**config.mk**
```make
export PLATFORM = ihp-sg13g2
export DESIGN_NAME = ppt_ctrl_regs
export DESIGN_NICKNAME = d
export VERILOG_FILES = /design/src/rtl/ppt_ctrl_regs.sv
export SDC_FILE = /design/constraint.sdc
export NUM_CORES = 1
export LEC_CHECK = 0
export ABC_CLOCK_PERIOD_IN_PS = 1600
export BUFFER_PORTS_ARGS = -buffer_cell sg13g2_buf_1
export CORE_MARGIN = 20
export CORE_UTILIZATION = 45
export DETAILED_ROUTE_END_ITERATION = 10
export REMOVE_ABC_BUFFERS = 1
export SLEW_MARGIN = 20
export SYNTH_ARGS = -nofsm -noshare
export SYNTH_HDL_FRONTEND = slang
export SYNTH_SLANG_ARGS = --single-unit
```
**constraint.sdc**
```tcl
create_clock -name clk -period 1.6 [get_ports clk]
set_clock_uncertainty 0.1 [all_clocks]
set_input_delay 0.08 -clock clk [delete_from_list [all_inputs] [get_ports clk]]
set_output_delay 0.08 -clock clk [all_outputs]
set_load 0.02 [all_outputs]
```
**src/rtl/ppt_ctrl_regs.sv**
```systemverilog
// ============================================================================
// Module   : ppt_ctrl_regs
// Brief    : Register file and run-control FSM for the programmable pulse
//            train. Writes go to staging registers; a start copies them to the
//            active outputs. Optional macro PPT_IRQ_EN adds a completion irq.
// Revision : 1.0 - initial release
// ============================================================================
`default_nettype none

module ppt_ctrl_regs #(
    parameter logic [15:0] RST_PERIOD = 16'd4,
    parameter logic [15:0] RST_WIDTH  = 16'd1
) (
    input  logic        clk,
    input  logic        rst,
    input  logic        wr_en,
    input  logic [3:0]  wr_addr,
    input  logic [7:0]  wr_data,
    input  logic [3:0]  rd_addr,
    output logic [7:0]  rd_data,
    input  logic [15:0] pulse_count,
    output logic        run,
    output logic [15:0] period,
    output logic [15:0] width,
    output logic [4:0]  clk_div
`ifdef PPT_IRQ_EN
    ,
    output logic        irq
`endif
);

    localparam logic [3:0] c_ADDR_CTRL     = 4'h0;
    localparam logic [3:0] c_ADDR_STATUS   = 4'h1;
    localparam logic [3:0] c_ADDR_PER_LO   = 4'h2;
    localparam logic [3:0] c_ADDR_PER_HI   = 4'h3;
    localparam logic [3:0] c_ADDR_WID_LO   = 4'h4;
    localparam logic [3:0] c_ADDR_WID_HI   = 4'h5;
    localparam logic [3:0] c_ADDR_TGT_LO   = 4'h6;
    localparam logic [3:0] c_ADDR_TGT_HI   = 4'h7;
    localparam logic [3:0] c_ADDR_CNT_LO   = 4'h8;
    localparam logic [3:0] c_ADDR_CNT_HI   = 4'h9;
    localparam logic [3:0] c_ADDR_CLK_DIV  = 4'hA;

    localparam logic [4:0] c_RST_CLK_DIV   = 5'd1;

    localparam logic [1:0] c_ST_IDLE = 2'd0;
    localparam logic [1:0] c_ST_RUN  = 2'd1;
    localparam logic [1:0] c_ST_DONE = 2'd2;

    logic [1:0]  r_state;
    logic        r_continuous;
    logic        r_done;
    logic        r_cfg_err;
    logic [15:0] r_stg_period;
    logic [15:0] r_stg_width;
    logic [15:0] r_stg_target;
    logic [4:0]  r_stg_clk_div;
    logic [15:0] r_act_period;
    logic [15:0] r_act_width;
    logic [15:0] r_act_target;
    logic [4:0]  r_act_clk_div;
    logic [15:0] r_count_done;
    logic [7:0]  r_cnt_hi_snap;
    logic [7:0]  r_rd_data;

    logic        w_ctrl_wr;
    logic        w_start;
    logic        w_stop;
    logic        w_cfg_bad;
    logic        w_target_hit;
    logic        w_busy;
    logic        w_irq_en_rd;
    logic [1:0]  w_state_nxt;
    logic        w_done_nxt;
    logic        w_err_nxt;
    logic        w_capture;
    logic        w_load;
    logic [7:0]  w_rd_mux;

    assign w_ctrl_wr    = wr_en && (wr_addr == c_ADDR_CTRL);
    assign w_start      = w_ctrl_wr && wr_data[0];
    assign w_stop       = w_ctrl_wr && wr_data[1];
    assign w_cfg_bad    = (r_stg_period == 16'd0) || (r_stg_width == 16'd0) ||
                          (r_stg_width >= r_stg_period);
    assign w_target_hit = (pulse_count >= r_act_target);
    assign w_busy       = (r_state == c_ST_RUN);

    // Stop wins over both a simultaneous start and a simultaneous target hit.
    always_comb begin
        w_state_nxt = r_state;
        w_done_nxt  = r_done;
        w_err_nxt   = r_cfg_err;
        w_capture   = 1'b0;
        w_load      = 1'b0;
        case (r_state)
            c_ST_RUN: begin
                if (w_stop) begin
                    w_state_nxt = c_ST_IDLE;
                    w_capture   = 1'b1;
                end else if (!r_continuous && w_target_hit) begin
                    w_state_nxt = c_ST_DONE;
                    w_capture   = 1'b1;
                    w_done_nxt  = 1'b1;
                end
            end
            c_ST_IDLE, c_ST_DONE: begin
                if (w_start && !w_stop) begin
                    w_done_nxt = 1'b0;
                    if (w_cfg_bad) begin
                        w_err_nxt   = 1'b1;
                        w_state_nxt = c_ST_IDLE;
                    end else begin
                        w_err_nxt   = 1'b0;
                        w_load      = 1'b1;
                        w_state_nxt = c_ST_RUN;
                    end
                end
            end
            default: w_state_nxt = c_ST_IDLE;
        endcase
    end

    always_ff @(posedge clk) begin
        if (rst) begin
            r_state      <= c_ST_IDLE;
            r_done       <= 1'b0;
            r_cfg_err    <= 1'b0;
            r_count_done <= 16'd0;
        end else begin
            r_state   <= w_state_nxt;
            r_done    <= w_done_nxt;
            r_cfg_err <= w_err_nxt;
            if (w_capture) begin
                r_count_done <= pulse_count;
            end
        end
    end

    always_ff @(posedge clk) begin
        if (rst) begin
            r_continuous  <= 1'b0;
            r_stg_period  <= RST_PERIOD;
            r_stg_width   <= RST_WIDTH;
            r_stg_target  <= 16'd0;
            r_stg_clk_div <= c_RST_CLK_DIV;
        end else if (wr_en) begin
            case (wr_addr)
                c_ADDR_CTRL:    r_continuous        <= wr_data[2];
                c_ADDR_PER_LO:  r_stg_period[7:0]   <= wr_data;
                c_ADDR_PER_HI:  r_stg_period[15:8]  <= wr_data;
                c_ADDR_WID_LO:  r_stg_width[7:0]    <= wr_data;
                c_ADDR_WID_HI:  r_stg_width[15:8]   <= wr_data;
                c_ADDR_TGT_LO:  r_stg_target[7:0]   <= wr_data;
                c_ADDR_TGT_HI:  r_stg_target[15:8]  <= wr_data;
                c_ADDR_CLK_DIV: r_stg_clk_div       <= wr_data[4:0];
                default: ;
            endcase
        end
    end

    always_ff @(posedge clk) begin
        if (rst) begin
            r_act_period  <= RST_PERIOD;
            r_act_width   <= RST_WIDTH;
            r_act_target  <= 16'd0;
            r_act_clk_div <= c_RST_CLK_DIV;
        end else if (w_load) begin
            r_act_period  <= r_stg_period;
            r_act_width   <= r_stg_width;
            r_act_target  <= r_stg_target;
            r_act_clk_div <= r_stg_clk_div;
        end
    end

`ifdef PPT_IRQ_EN
    logic r_irq_en;
    logic r_irq;
    logic w_irq_en_nxt;

    assign w_irq_en_nxt = w_ctrl_wr ? wr_data[3] : r_irq_en;
    assign w_irq_en_rd  = r_irq_en;
    assign irq          = r_irq;

    // irq follows the next value of done so it clears on the same edge.
    always_ff @(posedge clk) begin
        if (rst) begin
            r_irq_en <= 1'b0;
            r_irq    <= 1'b0;
        end else begin
            r_irq_en <= w_irq_en_nxt;
            r_irq    <= w_done_nxt && w_irq_en_nxt;
        end
    end
`else
    assign w_irq_en_rd = 1'b0;
`endif

    always_comb begin
        w_rd_mux = 8'h00;
        case (rd_addr)
            c_ADDR_CTRL:    w_rd_mux = {4'b0000, w_irq_en_rd, r_continuous, 2'b00};
            c_ADDR_STATUS:  w_rd_mux = {5'b00000, r_cfg_err, r_done, w_busy};
            c_ADDR_PER_LO:  w_rd_mux = r_stg_period[7:0];
            c_ADDR_PER_HI:  w_rd_mux = r_stg_period[15:8];
            c_ADDR_WID_LO:  w_rd_mux = r_stg_width[7:0];
            c_ADDR_WID_HI:  w_rd_mux = r_stg_width[15:8];
            c_ADDR_TGT_LO:  w_rd_mux = r_stg_target[7:0];
            c_ADDR_TGT_HI:  w_rd_mux = r_stg_target[15:8];
            c_ADDR_CNT_LO:  w_rd_mux = r_count_done[7:0];
            c_ADDR_CNT_HI:  w_rd_mux = r_cnt_hi_snap;
            c_ADDR_CLK_DIV: w_rd_mux = {3'b000, r_stg_clk_div};
            default:        w_rd_mux = 8'h00;
        endcase
    end

    // Reading the low count byte freezes the high byte for the following read.
    always_ff @(posedge clk) begin
        if (rst) begin
            r_rd_data     <= 8'h00;
            r_cnt_hi_snap <= 8'h00;
        end else begin
            r_rd_data <= w_rd_mux;
            if (rd_addr == c_ADDR_CNT_LO) begin
                r_cnt_hi_snap <= r_count_done[15:8];
            end
        end
    end

    assign rd_data = r_rd_data;
    assign run     = w_busy;
    assign period  = r_act_period;
    assign width   = r_act_width;
    assign clk_div = r_act_clk_div;

endmodule

`default_nettype wire
```
==> results of run 1 <==
==> cells in the mapped netlist <==
cell / n / area share, %
dfrbpq_1: 143 / 48
nor2b_1: 138 / 8.5
nand2_1: 103 / 5.1
a21oi_1: 76 / 4.7
nor2_1: 63 / 3.1
buf_1: 56 / 2.8
mux2_1: 55 / 6.8
nand2b_1: 47 / 2.9
inv_1: 39 / 1.4
a22oi_1: 32 / 2.4
o21ai_1: 24 / 1.5
mux2_2: 19 / 2.6
nand3_1: 17 / 1.1
nor4_1: 13 / 0.97
a221oi_1: 10 / 0.99
buf_2: 9 / 0.56
or2_1: 9 / 0.56
nand4_1: 8 / 0.59
a21o_1: 7 / 0.61
and2_1: 7 / 0.43
buf_16: 5 / 1.5
nor3_1: 5 / 0.31
buf_8: 4 / 0.64
nor3_2: 4 / 0.45
nor4_2: 3 / 0.45
xor2_1: 3 / 0.30
and3_1: 2 / 0.17
xnor2_1: 2 / 0.20
buf_4: 1 / 0.099
mux4_1: 1 / 0.26
nand3b_1: 1 / 0.087
nor2b_2: 1 / 0.087
tiehi: 1 / 0.049
==> what timing repair did <==
item / 4_1_cts / 5_1_grt
endpoints found under the setup margin: 1 / 41
hold buffers: 27 / 0
pin swaps: 0 / 3
setup buffers: 0 / 1
resized for setup: 1 / 21
hold endpoints to repair: 59 / 0
==> worst max-delay path: stages, from the launching register on <==
cell	delay (ns)
dfrbpq_2	0.20
nor2b_1	0.09
nor4_2	0.17
buf_1	0.11
nand4_1	0.10
a221oi_1	0.15
nor4_2	0.07
buf_2	0.10
buf_8	0.10
buf_2	0.09
mux2_2	0.14
==> area by class of cell <==
class | count | share of cell area (%)
Sequential cell | 143 | 37.4
Clock buffer | 49 | 8.01
Tie cell | 143 | 5.52
Timing Repair Buffer | 243 | 12.1
Inverter | 39 | 1.13
Clock inverter | 15 | 0.435
Multi-Input combinational cell | 650 | 35.5
==> power by group <==
group	switching, W	internal (W)
clock	0.00131	0.00299
sequential	0.0000119	0.00485
combinational	0.000244	0.000157
total	0.00156	0.00800
==> cells by family after synthesis <==
group                  count (synthesis)  synth area share, %
AND/OR/NAND/NOR                      421                 24.8
AO/OA/AOI/OAI                        149                 10.2
flip-flops                           143                 47.8
buffers and inverters                114                 7.07
multiplexers                          75                 9.65
XOR/XNOR                               5                0.495
other                                  1               0.0495
==> per-stage QoR <==
stage | util (%) | area (um^2) | setup WS (ns)
after floorplan | - | 14900 | -1.41
after global placement | 52.1 | 16600 | 0.0345
after detailed placement | 52.1 | 16600 | 0.00158
after CTS | 58.4 | 18700 | 0.0125
after global routing | 58.8 | 18800 | -0.0105
final | 58.8 | 18800 | 0.0497
==> flip-flops by register name (all words and copies together) (netlist names) <==
register,count
rd_data,8
r_act_target,16
r_cfg_err,1
r_cnt_hi_snap,8
r_stg_clk_div,5
width,16
r_stg_period,16
period,16
r_done,1
clk_div,5
r_state,2
r_stg_width,16
r_stg_target,16
r_count_done,16
r_continuous,1
==> worst min path at each step <==
stage,from,endpoint,slack [ns],cells after the start
finish,rd_addr[1],rd_data[0],0.006,4
global route,rd_addr[1],rd_data[0],0.02,4
CTS,wr_addr[0],r_stg_width[5],0.007,6
detailed placement,r_count_done[9],r_cnt_hi_snap[1],0.19,2
global placement,r_count_done[8],r_cnt_hi_snap[0],0.19,2
floorplan,rst,r_cnt_hi_snap[0],0.03,1
==> layer usage <==
| layer | up-vias | share of wire, % | wire [um] |
|---|---|---|---|
| Metal4 | 6 | 3.2 | 1030 |
| Metal1 | 3742 | - | - |
| Metal2 | 3063 | 50 | 15900 |
| Metal3 | 154 | 47 | 14900 |
| Metal5 | - | 0.053 | 17 |
==> summary.md, run 1 <==
| Metric | Value |
|---|---|
| RSZ-0062 raised after global routing | `true` |
| # rows | `47` |
| Power consumption | `about 0.0096 W` |
| Most frequent cells in the layout | `buf_1 (185), tiehi (143), nor2b_1 (136), dfrbpq_1 (135), nand2_1 (103)` |
| Fin crit share | `a little over nine tenths` |
| Unique masters post-synth | `33` |
| Detail Route Antenna Nets | `0` |
| Max Freq | `about 0.65 GHz` |
| Largest net degree at the start of global routing | `17` |
| IO Pins | `81` |
| CTS tree | `done` |
| Critical Path End | `r_act_target[12]` |
| CTS max path bufs | `3` |
| Area Growth Syn to Fin | `28.1%` |
| Worst Reg-to-Reg Cells | `10` |
| Hold slack | `0.00609 ns` |
| Routed Wire Length | `approximately 32000 um` |
| Die ar. | `48600 um^2` |
| DRT Pass-1 Iters | `5` |
| Final Setup Violations | `0` |
| R2R setup slack | `slightly below 0.05 ns` |
| Clock Latency Late Sink | `0.39 ns` |
| GRT overflow | `0` |
| RD Place Congestion | `a little over 0.5` |
| First-pass GRT wire length | `between 40000 and 50000 um` |
| Core area | `between 30000 and 40000 um^2` |
| DR DRC count | `0` |
| Final nets | `approximately 1300` |
| Register area | `roughly 7000 um^2` |
| IO buf count | `80` |
| Multi-input logic area | `between 6000 and 7000 um^2` |
| GRT Total Usage | `~8.9%` |
| Root buf cell | `buf_8` |
| Number of global-route vias before repair | `approximately 7300` |
| Max-fanout violation count | `1` |
| Cell count after synthesis | `roughly 910` |
| Most common cell after layout, fill and taps aside | `buf_1` |
| Post-route non-filler standard cell count | `about 1300` |
| H-tree levels | `5` |
| Setup TNS | `0 ns` |
| Metal4 Use GR | `0.183%` |
| GR Layer Usage Metal3 | `15.0%` |
| DP HPWL | `~25000 um` |
| Clock sinks | `about 140` |
| Via Count | `6965` |
| Maximum VDD drop | `approximately 21 mV` |
| Max-cap violations | `0` |
| Inserted Clock Buffers | `49` |
| Crit Reg-Reg Endpoint | `r_act_target[12]` |
| Flops & latches, synth | `143` |
| Die height | `roughly 220 um` |
| Cells after DPL | `~1200` |
| PwrDens | `509 nW/um^2` |
| Total number of yosys warnings | `1` |
| Tap cells | `0` |
| Crit end category | `register` |
| Worst slew pin tran | `0.367 ns` |
| Initial core utilization | `a little under half` |
| Crit path time final | `approximately 1.6 ns` |
| Final Max Slew Viols | `0` |
| Synthesized area per cell | `approximately 16 um^2` |
| Hold WC Path Type | `primary input to register` |
| Data arrival, critical path | `1.70 ns` |
| Worst-path clk slew | `~0.030 ns` |
| Failing checks | `max-fanout violations` |
| Status | `finished, violations left` |
| Vias per cell | `5.43` |
| Register area share after synthesis | `47.8%` |
| Filler cell count | `1704` |
| Initial DRC count | `between 300 and 400` |
| Worst setup SP type | `register` |
| Antenna violations before repair | `0` |
| Leakage | `around 930 nW` |
| Critical Path RT | `around 1.8 ns` |
| Critical path class | `register to register` |
| DIE WIDTH | `221 um` |
| Critical Path Source | `r_stg_period[14]` |
| Worst-path maximum fanout | `8` |
| Cell area after synthesis | `roughly 15000 um^2` |
| RR Startpoint | `r_stg_period[14]` |
| Max_slew headroom | `between 80% and 90%` |
| Average wire per standard cell | `~25 um` |
| Ant. Diodes | `0` |
| Final hold violations | `0` |
| GRT Max-Usage Layer | `Metal2` |
| Share of cells above drive strength 1 | `around a tenth` |
| Metal2 Usage GRT | `between 20% and 30%` |
No activity file was read; power rests on OpenSTA's default activity.
==> inputs of run 2 (changes only) <==
Settings changed: ABC_AREA set to 1, CORE_MARGIN 20 to unset, CORE_UTILIZATION 45 to 40.
==> summary.md, run 2 <==
| Metric | Value |
|---|---|
| Unique masters post-synth | `33 (unchanged)` |
| DRT Pass-1 Iters | `4 (-1)` |
| Final hold violations | `0 (unchanged)` |
| Max-cap violations | `0 (unchanged)` |
| CTS max path bufs | `3 (unchanged)` |
| IO buf count | `80 (unchanged)` |
| Synth top area share | `51.6% (+3.8 points)` |
| Largest net degree at the start of global routing | `17 (unchanged)` |
| Clock sinks | `143 (unchanged)` |
| Worst-path maximum fanout | `7 (-1)` |
| Initial DRC count | `282 (-12%)` |
| Via Count | `6821 (-2.1%)` |
| Cell with the most instances after synthesis | `dfrbpq_1` |
| Die height | `219 um (-0.59%)` |
| RSZ-0062 raised after global routing | `true` |
| Data arrival, critical path | `1.73 ns (+0.03 ns)` |
| Most common cell after layout, fill and taps aside | `buf_1` |
| Most frequent cells in the layout | `buf_1 (170), tiehi (143), dfrbpq_1 (137), inv_1 (118), nor2_1 (101)` |
| Final core occ | `54.7% (-4.1 points)` |
| Fin crit share | `99.1% (+2.2 points)` |
| Synth top cells by count | `dfrbpq_1 (143), nor2_1 (133), inv_1 (106)` |
| Worst setup SP type | `register` |
| CTS tree | `done` |
| RD Place Congestion | `0.502 (-2.5%)` |
| Total number of yosys warnings | `1 (unchanged)` |
| Cell count after synthesis | `879 (-3.2%)` |
| Crit path time final | `1.59 ns (+0.0353 ns)` |
| H-tree levels | `5 (unchanged)` |
| Register area share after synthesis | `51.6% (+3.8 points)` |
| Ant. Diodes | `0 (unchanged)` |
| IO Pins | `81 (unchanged)` |
| Average wire per standard cell | `24.3 um (-2.4%)` |
| Inserted Clock Buffers | `49 (unchanged)` |
| Worst slew pin tran | `0.291 ns (-0.0769 ns)` |
| PwrDens | `528 nW/um^2 (+3.6%)` |
| GRT overflow | `0 (unchanged)` |
| Crit end category | `register` |
| GRT Total Usage | `8.48% (-0.42 points)` |
| Max_slew headroom | `88.4% (+3.1 points)` |
| Main synth FF type | `dfrbpq_1` |
| Number of global-route vias before repair | `6995 (-4.3%)` |
| Initial core utilization | `40.7% (-5.2 points)` |
| Critical path class | `register to register` |
| Final instance area | `18200 um^2 (-2.9%)` |
| Final Max Slew Viols | `0 (unchanged)` |
| Clock Latency Late Sink | `0.38 ns (about the same)` |
| Register area | `7020 um^2 (about the same)` |
| Max Freq | `0.631 GHz (-2.2%)` |
| Final Setup Violations | `0 (unchanged)` |
| Multi-input logic area | `5600 um^2 (-16%)` |
| DIE WIDTH | `219 um (-0.59%)` |
| Synth area leaders | `dfrbpq_1 (52%), nor2_1 (7.1%), nor3_2 (5.7%)` |
| Leakage | `1060 nW (+14%)` |
| Placed cell area | `15600 um^2 (-6.0%)` |
| Area Growth Syn to Fin | `34.4%` |
| Cell area after synthesis | `13600 um^2 (-7.4%)` |
| Status | `finished, violations left` |
| Tap cells | `0 (unchanged)` |
| Die ar. | `48100 um^2 (-1.2%)` |
| Final nets | `1286 (-1.4%)` |
| Maximum VDD drop | `18.9 mV (-12%)` |
| Setup TNS | `0 ns (unchanged)` |
| Detail Route Antenna Nets | `0 (unchanged)` |
| Cell taking the most area after synthesis | `dfrbpq_1` |
| DR DRC count | `0 (unchanged)` |
| Core area | `33400 um^2 (+4.3%)` |
| Root buf cell | `buf_8` |
| Routed Wire Length | `30700 um (-3.8%)` |
| Antenna violations before repair | `0 (unchanged)` |
| Synthesized area per cell | `15.4 um^2 (-4.4%)` |
| Flops & latches, synth | `143 (unchanged)` |
| # rows | `48 (+2.1%)` |
| Worst-path clk slew | `0.03 ns (about the same)` |
| Max-fanout violation count | `1 (unchanged)` |
| DP HPWL | `24000 um (-4.0%)` |
| Vias per cell | `5.40 (-0.67%)` |
| Failing checks | `max-fanout violations` |
| First-pass GRT wire length | `46500 um (-4.9%)` |
| Critical Path RT | `1.74 ns (about the same)` |
| Filler cell count | `1856 (+8.9%)` |
| Hold WC Path Type | `primary input to register` |
| Share of cells above drive strength 1 | `17.4% (+7.9 points)` |
## run 2: changes by cell type in the layout (fill, tap and decap cells not counted), sizes merged, moves of 32 or more
cell	previous run	this run
inv	54	126
mux2	74	0
nand2b	47	15
nor2	63	136
nor2b	139	22
nor3	9	57
o21ai	24	70
## run 2: kinds of logic (layout without fill, tap and decap cells)
| group | Yosys count | count (layout) | share of synthesized area (%) |
|---|---|---|---|
| XOR/XNOR | 2 | 2 | 0.214 |
| AO/OA/AOI/OAI | 184 | 184 | 13.0 |
| buffers and inverters | 160 | 403 | 8.36 |
| other | 1 | 143 | 0.0535 |
| AND/OR/NAND/NOR | 389 | 389 | 26.7 |
| flip-flops | 143 | 143 | 51.6 |
## run 2: stage by stage
| step | power, W | hold WS (ns) | cells | worst slack [ns] |
|---|---|---|---|---|
| finish | 0.00962 | 0.0470 | 1264 | 0.0143 |
| global route | 0.00988 | 0.0542 | 1264 | -0.0720 |
| CTS | 0.00964 | 0.0352 | 1254 | 0.00415 |
| detailed placement | 0.00529 | 0.192 | 1160 | -0.0286 |
| global placement | 0.00529 | 0.191 | 1160 | 0.00920 |
| floorplan | 0.00514 | 0.0327 | 972 | -0.563 |
## run 2: cell type report
cell class              instances  area share [%]
clock buffers                  49            8.25
clock inverters                15           0.448
inverters                     111            3.56
multi-input cells             575            30.7
flip-flops and latches        143            38.5
tie cells                     143            5.69
repair buffers                228            12.9
## run 2: layer usage
metal | track usage, % | part of all wire [%] | wire length (um) | vias to the layer above
Metal5 | 0 | 0 | 0 | -
Metal3 | 13.8 | 44 | 13600 | 161
Metal2 | 20.8 | 53 | 16200 | 3032
Metal4 | 0.0366 | 3.0 | 930 | 0
Metal1 | - | - | - | 3628
## run 2: report_power, final
group | internal, W | switching (W)
Clock | 0.00299 | 0.00131
Sequential | 0.00489 | 0.0000257
Combinational | 0.000149 | 0.000264
Total | 0.00803 | 0.00160
## run 2: critical path, cell delays in order (launching register included)
cell      delay, ns
dfrbpq_2       0.19
inv_2          0.03
o21ai_1        0.09
nand3_1        0.10
nand2_1        0.06
nand2_2        0.06
nand2_2        0.03
o21ai_1        0.04
nand2_1        0.05
a21oi_2        0.05
o21ai_1        0.12
nand2_2        0.12
buf_8          0.12
buf_1          0.09
nor2_1         0.13
nor3_2         0.07
## run 2: worst paths after layout
path / start / to / slack, ns / depth (start not counted)
max: r_stg_period[0] / r_act_target[1] / 0.01 / 15
max reg2reg: r_stg_period[0] / r_act_target[1] / 0.01 / 15
min: wr_data[1] / r_state[0] / 0.05 / 6
min reg2reg: r_cnt_hi_snap[3] / r_cnt_hi_snap[3] / 0.20 / 2
## run 2: what timing repair did
item                       in CTS  in global routing
hold endpoints to repair       52                  0
setup endpoints to repair      34                 68
hold buffers                   30                  0
gates resized for setup         7                 77
gates cloned                    0                  0
setup buffers                   0                 10
pin swaps                       0                 10
==> inputs of run 3 (changes only) <==
==> constraint.sdc (replaced) <==
create_clock -name clk -period 1.6 [get_ports clk]
set_clock_uncertainty 0.1 [all_clocks]
set_input_delay 0.32 -clock clk [delete_from_list [all_inputs] [get_ports clk]]
set_output_delay 0.32 -clock clk [all_outputs]
set_load 0.02 [all_outputs]
==> summary.md, run 3 (synthesis results as in run 2) <==
| Metric | Value |
|---|---|
| PwrDens | `528 nW/um^2 (+0.14%)` |
| CP Cell Sequence | `buf_2 -> nand2_2 -> nand3_1 -> nand2_2 -> nand2_2 -> nand2_2 -> o21ai_1 -> nand2_1 -> a21oi_2 -> o21ai_1 -> nand2_2 -> buf_8 -> buf_4 -> buf_8 -> nor2_1 -> nor3_2` |
| Max Freq | `0.622 GHz (-1.4%)` |
| Post-route setup slack | `-0.00866 ns (-0.0230 ns)` |
| Worst setup SP type | `register` |
| Max-fanout violation count | `1 (unchanged)` |
| Die height | `219 um (unchanged)` |
| Clock Latency Late Sink | `0.37 ns (about the same)` |
| Critical Path RT | `1.75 ns (about the same)` |
| Critical path's largest stage delay | `0.19 ns (about the same)` |
| Final Max Slew Viols | `0 (unchanged)` |
| Share of cells above drive strength 1 | `18.3% (+0.88 points)` |
| Metal4 Use GR | `0.146% (+0.11 points)` |
| Multi-input logic area | `5570 um^2 (-0.65%)` |
| IO Pins | `81 (unchanged)` |
| Vias per cell | `5.34 (-1.1%)` |
| Initial core utilization | `40.7% (unchanged)` |
| Filler cell count | `1887 (+1.7%)` |
| Final nets | `1307 (+1.6%)` |
| Largest net degree at the start of global routing | `17 (unchanged)` |
| Tap cells | `0 (unchanged)` |
| Routed Wire Length | `30900 um (+0.56%)` |
| Final core occ | `54.7% (about the same)` |
| Slowest-stage cell, CP | `dfrbpq_2` |
| Cell mode on critical path | `nand2_2` |
| First-pass GRT wire length | `47000 um (+0.98%)` |
| RD Place Congestion | `0.492 (-2.0%)` |
| Placed cell area | `16200 um^2 (+3.5%)` |
| Max-cap violations | `0 (unchanged)` |
| Final hold violations | `0 (unchanged)` |
| IO buf count | `80 (unchanged)` |
| CTS tree | `done` |
| Root buf cell | `buf_8` |
| Metal2 Usage GRT | `20.4% (-0.38 points)` |
| Hold WC Path Type | `primary input to register` |
| Final instance area | `18200 um^2 (about the same)` |
| H-tree levels | `5 (unchanged)` |
| Data arrival, critical path | `1.76 ns (+0.03 ns)` |
| GRT Max-Usage Layer | `Metal2` |
| Worst-path clk slew | `0.03 ns (about the same)` |
| Setup TNS | `-0.00975 ns (-0.00975 ns)` |
| Post-route non-filler standard cell count | `1285 (+1.7%)` |
| DIE WIDTH | `219 um (unchanged)` |
| Max_slew headroom | `88.0% (-0.37 points)` |
| Via Count | `6861 (+0.59%)` |
| DR DRC count | `0 (unchanged)` |
| GR Layer Usage Metal3 | `14.3% (+0.57 points)` |
| # rows | `48 (unchanged)` |
| Area Growth Syn to Fin | `34.4% (about the same)` |
| Status | `finished, violations left` |
| RSZ-0062 raised after global routing | `true` |
| Antenna violations before repair | `0 (unchanged)` |
| Crit end category | `register` |
| Final Setup Violations | `3 (+3)` |
| Leakage | `1060 nW (-0.49%)` |
| Most frequent cells in the layout | `buf_1 (198), tiehi (143), dfrbpq_1 (137), inv_1 (117), nor2_1 (111)` |
| Cells after DPL | `1208 (+4.1%)` |
| Fin crit share | `101% (+1.4 points)` |
| Number of global-route vias before repair | `7143 (+2.1%)` |
| Initial DRC count | `314 (+11%)` |
| Core area | `33400 um^2 (unchanged)` |
| Worst-path maximum fanout | `8 (+1)` |
| Ant. Diodes | `0 (unchanged)` |
| DP HPWL | `24500 um (+2.2%)` |
| Failing checks | `max-fanout violations, negative setup slack` |
| Hold Buf Count CTS | `0 (-100%)` |
| Die ar. | `48100 um^2 (unchanged)` |
| DRT Pass-1 Iters | `5 (+1)` |
| Critical path buffers and inverters | `4 (+1)` |
| CTS max path bufs | `3 (unchanged)` |
| GRT Total Usage | `8.58% (+0.10 points)` |
| Detail Route Antenna Nets | `0 (unchanged)` |
| Maximum VDD drop | `30.9 mV (+64%)` |
| Average wire per standard cell | `24.0 um (-1.1%)` |
| Family with the most delay on the worst path | `simple AND/OR/NAND/NOR gates` |
| GRT overflow | `0 (unchanged)` |
| Inserted Clock Buffers | `49 (unchanged)` |
| Worst slew pin tran | `0.300 ns (+0.00929 ns)` |
| Register area | `7020 um^2 (unchanged)` |
| Clock sinks | `143 (unchanged)` |
| Crit path time final | `1.61 ns (+0.0230 ns)` |
| Most common cell after layout, fill and taps aside | `buf_1` |
| Critical path class | `register to register` |
## run 3: changes by cell type in the layout (fill, tap and decap cells not counted), sizes merged
cell	delta
dlygate4sd3	-30
buf	+51
## run 3: area by class of cell
class | instances | area share, %
multi-input combinational | 575 | 30.5
clock inverter | 15 | 0.448
clock buffer | 49 | 8.25
sequential | 143 | 38.5
timing repair buffer | 249 | 13.1
tie | 143 | 5.69
inverter | 111 | 3.50
## run 3: what timing repair did
item	in CTS	in global routing
endpoints found under the setup margin	48	71
resized for setup	15	52
pin swaps	4	12
setup buffers	2	12
## run 3: final timing paths
check / from / depth (start not counted) / slack, ns / endpoint
worst max-delay path: r_stg_width[1] / 16 / -0.009 / period[11]
worst min-delay path: pulse_count[15] / 5 / 0.13 / r_count_done[15]
worst max register to register: r_stg_width[1] / 16 / -0.009 / period[11]
worst min register to register: r_cnt_hi_snap[7] / 2 / 0.20 / r_cnt_hi_snap[7]
## run 3: worst reg2reg max path: cells and delay by family (launching register included)
kind,cells,stage delay [ns]
AND/OR/NAND/NOR,9,0.60
buffers and inverters,4,0.37
AO/OA/AOI/OAI,3,0.23
flip-flops,1,0.19
## run 3: stage by stage
stage / setup slack (ns) / hold WS, ns / total power, W
after floorplan: -0.696 / 0.168 / 0.00514
after global placement: -0.201 / 0.185 / 0.00531
after detailed placement: -0.227 / 0.186 / 0.00532
after CTS: -0.0232 / 0.115 / 0.00964
after global routing: -0.104 / 0.119 / 0.00991
final: -0.00866 / 0.131 / 0.00963
## run 3: report_power, final
part	internal [W]	total [W]	switching, W
Sequential	0.00489	0.00491	0.0000247
Clock	0.00299	0.00432	0.00133
Combinational	0.000134	0.000398	0.000264
Total	0.00801	0.00963	0.00162
## run 3: routing by layer
metal | part of all wire, % | wire length, um | vias up
Metal5 | 0.039 | 12 | -
Metal4 | 3.2 | 996 | 2
Metal3 | 45 | 13800 | 134
Metal2 | 52 | 16000 | 3047
Metal1 | - | - | 3678
